## src/rtl/vec_unpacker_pkg.sv

```systemverilog
// vec_unpacker_pkg: occupancy states and default lane geometry shared with the FIFO side
package vec_unpacker_pkg;
    typedef enum logic [1:0] {EMPTY, ONE, TWO} state_t;
    localparam int DEF_LANE_WIDTH = 32;
    localparam int DEF_LANES = 6;
endpackage

```

## src/rtl/vec_unpacker_lane_mux.sv

```systemverilog
// lane_mux: selects lane idx out of a packed multi-lane vector
module lane_mux #(
    parameter int LANE_WIDTH = 32,
    parameter int LANES = 6,
    localparam int IDX_W = $clog2(LANES)
) (
    input  logic [LANE_WIDTH*LANES-1:0] vec,
    input  logic [IDX_W-1:0]            idx,
    output logic [LANE_WIDTH-1:0]       lane
);
    always_comb begin
        lane = '0;
        for (int k = 0; k < LANES; k++)
            if (idx == IDX_W'(k)) lane = vec[k*LANE_WIDTH +: LANE_WIDTH];
    end
endmodule

```

## src/rtl/vec_unpacker.sv

```systemverilog
// vec_unpacker: splits wide FIFO vectors into a lane stream, double-buffered so vectors leave back-to-back
module vec_unpacker
    import vec_unpacker_pkg::*;
#(
    parameter int LANE_WIDTH = DEF_LANE_WIDTH,
    parameter int LANES = DEF_LANES,
    parameter int CNT_WIDTH = 16
) (
    input  logic                        clk,
    input  logic                        rst,
    input  logic [LANE_WIDTH*LANES-1:0] fifo_dout,
    input  logic                        fifo_empty,
    input  logic                        fifo_out_valid,
    output logic                        fifo_request,
    output logic [LANE_WIDTH-1:0]       m_data,
    output logic                        m_valid,
    input  logic                        m_ready,
    output logic                        m_last,
    output logic [CNT_WIDTH-1:0]        vec_count,
    output logic                        busy
);
    localparam int IDX_W = $clog2(LANES);
    localparam logic [IDX_W-1:0] LAST = IDX_W'(LANES - 1);

    state_t state, state_nx;
    logic [LANE_WIDTH*LANES-1:0] cur, nxt;
    logic [IDX_W-1:0] idx;
    logic xfer, fin, cap, empty_unused;

    assign cap = fifo_out_valid;
    assign xfer = m_valid && m_ready;
    assign fin = xfer && m_last;
    // The FIFO's own strobe already qualifies captures; the empty flag is informational only.
    assign empty_unused = fifo_empty;

    always_ff @(posedge clk) begin
        if (rst) state <= EMPTY;
        else state <= state_nx;
    end

    always_comb begin
        state_nx = (state == EMPTY) ? (cap ? ONE : EMPTY)
                 : (state == ONE)   ? (fin ? (cap ? ONE : EMPTY) : (cap ? TWO : ONE))
                 :                    (fin ? ONE : TWO);
    end

    always_comb begin
        m_valid = state != EMPTY;
        busy = state != EMPTY;
        fifo_request = state != TWO;
        m_last = (state != EMPTY) && (idx == LAST);
    end

    always_ff @(posedge clk) begin
        if (rst) begin
            idx <= '0;
            vec_count <= '0;
        end else begin
            if (xfer) idx <= fin ? '0 : idx + 1'b1;
            if (cap) vec_count <= vec_count + 1'b1;
        end
    end

    // Slot storage is deliberately unreset; state alone decides whether it is meaningful.
    always_ff @(posedge clk) begin
        if (cap && (state == EMPTY || (state == ONE && fin))) cur <= fifo_dout;
        else if (state == TWO && fin) cur <= nxt;
        if (cap && state == ONE && !fin) nxt <= fifo_dout;
    end

    lane_mux #(.LANE_WIDTH(LANE_WIDTH), .LANES(LANES)) u_mux (
        .vec(cur),
        .idx(idx),
        .lane(m_data)
    );
endmodule

```

## config.mk

```make
export PLATFORM = ihp-sg13g2
export DESIGN_NAME = vec_unpacker
export DESIGN_NICKNAME = d
export VERILOG_FILES = /design/src/rtl/vec_unpacker_pkg.sv /design/src/rtl/vec_unpacker_lane_mux.sv /design/src/rtl/vec_unpacker.sv
export SDC_FILE = /design/constraint.sdc
export NUM_CORES = 1
export LEC_CHECK = 0
export BUFFER_PORTS_ARGS = -buffer_cell sg13g2_buf_2
export CORE_MARGIN = 17
export CORE_UTILIZATION = 52
export CTS_CLUSTER_DIAMETER = 50
export CTS_CLUSTER_SIZE = 5
export DETAILED_ROUTE_END_ITERATION = 10
export HOLD_SLACK_MARGIN = 0.05
export PLACE_DENSITY = 0.83
export RECOVER_POWER = 25
export SYNTH_ARGS = -nofsm -noshare
export SYNTH_HDL_FRONTEND = slang
export SYNTH_SLANG_ARGS = --single-unit
export TNS_END_PERCENT = 100
```

## constraint.sdc

```tcl
create_clock -name clk -period 1.29 [get_ports clk]
set_clock_uncertainty 0.1 [all_clocks]
set_input_delay 0.1935 -clock clk [delete_from_list [all_inputs] [get_ports clk]]
set_output_delay 0.1935 -clock clk [all_outputs]
set_load 0.02 [all_outputs]
```

==> run_results.csv <==
group,metric,value,unit
status,outcome,"finished with violations",
status,violations,"fanout limit, setup timing",
global_routing,grt_pass1_vias,19764,
worst_setup_path,path_class,"flop to primary output",
global_routing,gr-total-overflow,0,
cells_and_area,drive_gt1_share,22.7,%
cts,root_buffer,"buf_8",
global_routing,grt_antenna_before_repair,2,
sta,drv_fanout,1,
synth,yosysUniqueCellTypes,26,
cts,clkTransAtPathRegs,30,ps
synth,ys_seq_elements,405,
global_routing,grt_util_all_layers,18.6,%
worst_hold_path,hold_class,"input port to flop",
synth,yosys_warnings,1,
cts,htreeDepth,4,
power,switching_share,22.9,%
synth,synth_mux_area_share,10.4,%
global_routing,grt_max_degree,17,
cells_and_area,area_growth,61.8,%
synth,synth-xor-area-share,0.595,%
detailed_routing,drt_wl_total,153,mm
synth,yosysMostFrequentCell,"dfrbpq_1",
worst_setup_path,path_buf_inv,3,
detailed_routing,drc,0,
place,placed_area,0.0418,mm2
place,place_ws,-413,ps
worst_setup_path,worst_path_max_delay_cell,"dfrbpq_2",
power,p_int,36.3,mW
worst_setup_path,cp.arrival,1770,ps
worst_setup_path,path_cells,"nor2b_2, and2_1, buf_8, buf_4, a22oi_1, nand3_1, buf_2",
cts,clk_path_buf_depth,3,
sta,slew_violations,0,
power,combPwrFrac,13.6,%
place,place.gp.congestion,0.525,
power,leakagePower,1410,nW
synth,synthCells,1738,
detailed_routing,drtIter0Drc,3505,
worst_setup_path,crit_fanout,8,
detailed_routing,firstDrtPassIters,5,
synth,ys.flop_type,"dfrbpq_1",
die,dieArea,0.0843,mm2
worst_setup_path,cp_slowest_stage_delay,250,ps
cts,cts_tree,"done",
power,powerDensity,851,mW/mm2
place,dp_hpwl,64.8,mm
die,start_util,52.7,%
sta,finalSetupViolCount,430,
cts,clkSinkCount,405,
sta,min_period,2060,ps
worst_setup_path,start_kind,"flop",
sta,rsz0062_at_grt,"true",
die,taps,0,
detailed_routing,postRouteAntennaNets,0,
sta,hold_viol,0,
worst_setup_path,endpoint_kind,"primary output",
run,drv_cap,0,
place,io_buffers,247,
synth,synth_comb_area_leader,"compound AO/OA/AOI/OAI gates",
sta,worst_slack,-769,ps
worst_setup_path,crit_required,1000,ps
sta,finalCritPeriodShare,160,%
worst_setup_path,critPathTopFamily,"simple AND/OR/NAND/NOR gates",
cts,insertion_delay,430,ps
synth,yosysTopAreaCellShare,58.1,%
global_routing,grt_pass1_wl,175,mm
power,p_clk_share,39.7,%
die,rows,67,
synth,synthTopCellsByArea,"dfrbpq_1 (58%), mux2_1 (10%), a22oi_1 (9.1%)",
synth,ys_seq_area_share,58.1,%
sta,tightest_slew,310,ps
power,power.switching,10.8,mW
die,die_h,290,um
synth,synth_compound_area_share,14.5,%
die,io_pins,249,
power,power_frac_seq,46.8,%
synth,syn-cell-area,0.0342,mm2
detailed_routing,post_drt_wl_per_cell,52.0,um
sta,fmax,486,MHz
cells_and_area,finish.utilization,85.3,%
synth,post-synth-top-area-cell,"dfrbpq_1",
cts,cts_buffers,101,
cells_and_area,final_nets,3120,
synth,synthTopCellsByCount,"dfrbpq_1 (405), a22oi_1 (288), inv_1 (200)",
cells_and_area,final_cells,2945,
power,ir_drop,22.4,mV
detailed_routing,vias_per_cell,7.66,
detailed_routing,vias,22560,
die,fp.dieW,290,um
synth,synth-simple-area-share,7.50,%
synth,synth.avg_cell_area,19.7,um2
sta,slew_headroom,87.6,%
cells_and_area,n_fill_cell,1451,
die,core,0.0648,mm2
place,place_inst,2537,
cells_and_area,final_area,0.0553,mm2
[worst register-to-register path, stage delays in order, from the launching register on]
cell and delay [ps]:
dfrbpq_2 220, buf_1 100, nand3b_1 130, buf_4 120, nor3_2 120, buf_2 150
buf_2 90, a21o_2 130, buf_8 110, buf_16 80, buf_16 90, buf_16 80
o21ai_1 130
[cells in the final DEF, fill, tap and decap left out, types with 115 or more instances in the layout]
cell	Yosys	routed
dfrbpq_1	405	402
buf_2	39	278
mux2_1	196	195
inv_1	200	204
buf_8	38	115
a22oi_1	288	288
o21ai_1	197	197
tiehi	1	405
and2_1	197	193
buf_16	2	234
dlygate4sd3_1	0	193
[state kept, by name (all words and copies together) (netlist names)]
name / cells
state: 2
nxt: 192
vec_count: 16
cur: 192
idx: 3
[cell families (layout without fill, tap and decap cells)]
group,count (synthesis),in the layout
buf+inv,346,1147
mux,196,196
other cells,1,407
xor+xnor,14,14
flops,405,405
compound gates,490,490
simple gates,286,286
[final cells by class]
type,count,area [um2],area share (%)
Multi-Input combinational cell,986,11300,20.5
Clock inverter,10,63.5,0.115
Clock buffer,113,5100,9.23
Tie cell,405,2940,5.32
Timing Repair Buffer,824,14900,26.9
Antenna cell,2,10.9,0.0197
Sequential cell,405,19800,35.9
Inverter,200,1090,1.98
[final timing paths]
path                            slack, ps  depth (start not counted)        end           start
worst max-delay path                 -770                          7  m_data[5]          idx[2]
worst min-delay path                  180                          5   state[1]  fifo_out_valid
worst max register to register       -520                         12   cur[138]          idx[0]
worst min register to register        210                          2   cur[103]        cur[103]
[metal layers]
metal   GRT usage, %  vias to the layer above  routed length (um)
Metal5             0                        -                 557
Metal4          4.94                      103               33400
Metal3          24.8                     3000               55200
Metal2          47.7                    11081               64100
Metal1             -                     8376                   -
[through the flow]
step | hold slack [ps] | power, mW | TNS, ps
after floorplan | 177 | 23.7 | 0
after global routing | 161 | 47.5 | -186740
after CTS | 59.7 | 44.2 | -65360
final | 182 | 47.1 | -167530
after detailed placement | 189 | 25.5 | -70470
after global placement | 188 | 25.2 | -32840
[power by group through the flow]
stage	Sequential (mW)	Combinational [mW]	Clock (mW)
CTS	21.4	5.18	17.6
global placement	21.4	3.81	0
floorplan	21.1	2.57	0
detailed placement	21.5	3.98	0
finish	22.0	6.38	18.7
global route	22.1	6.55	18.9
[timing repair]
item	CTS	global route
pin swaps	108	80
setup endpoints to repair	420	427
gates resized for setup	272	115
hold endpoints to repair	402	0
hold buffers	193	0
setup buffers	66	50
Note: power is estimated with default switching activity, not from simulation.
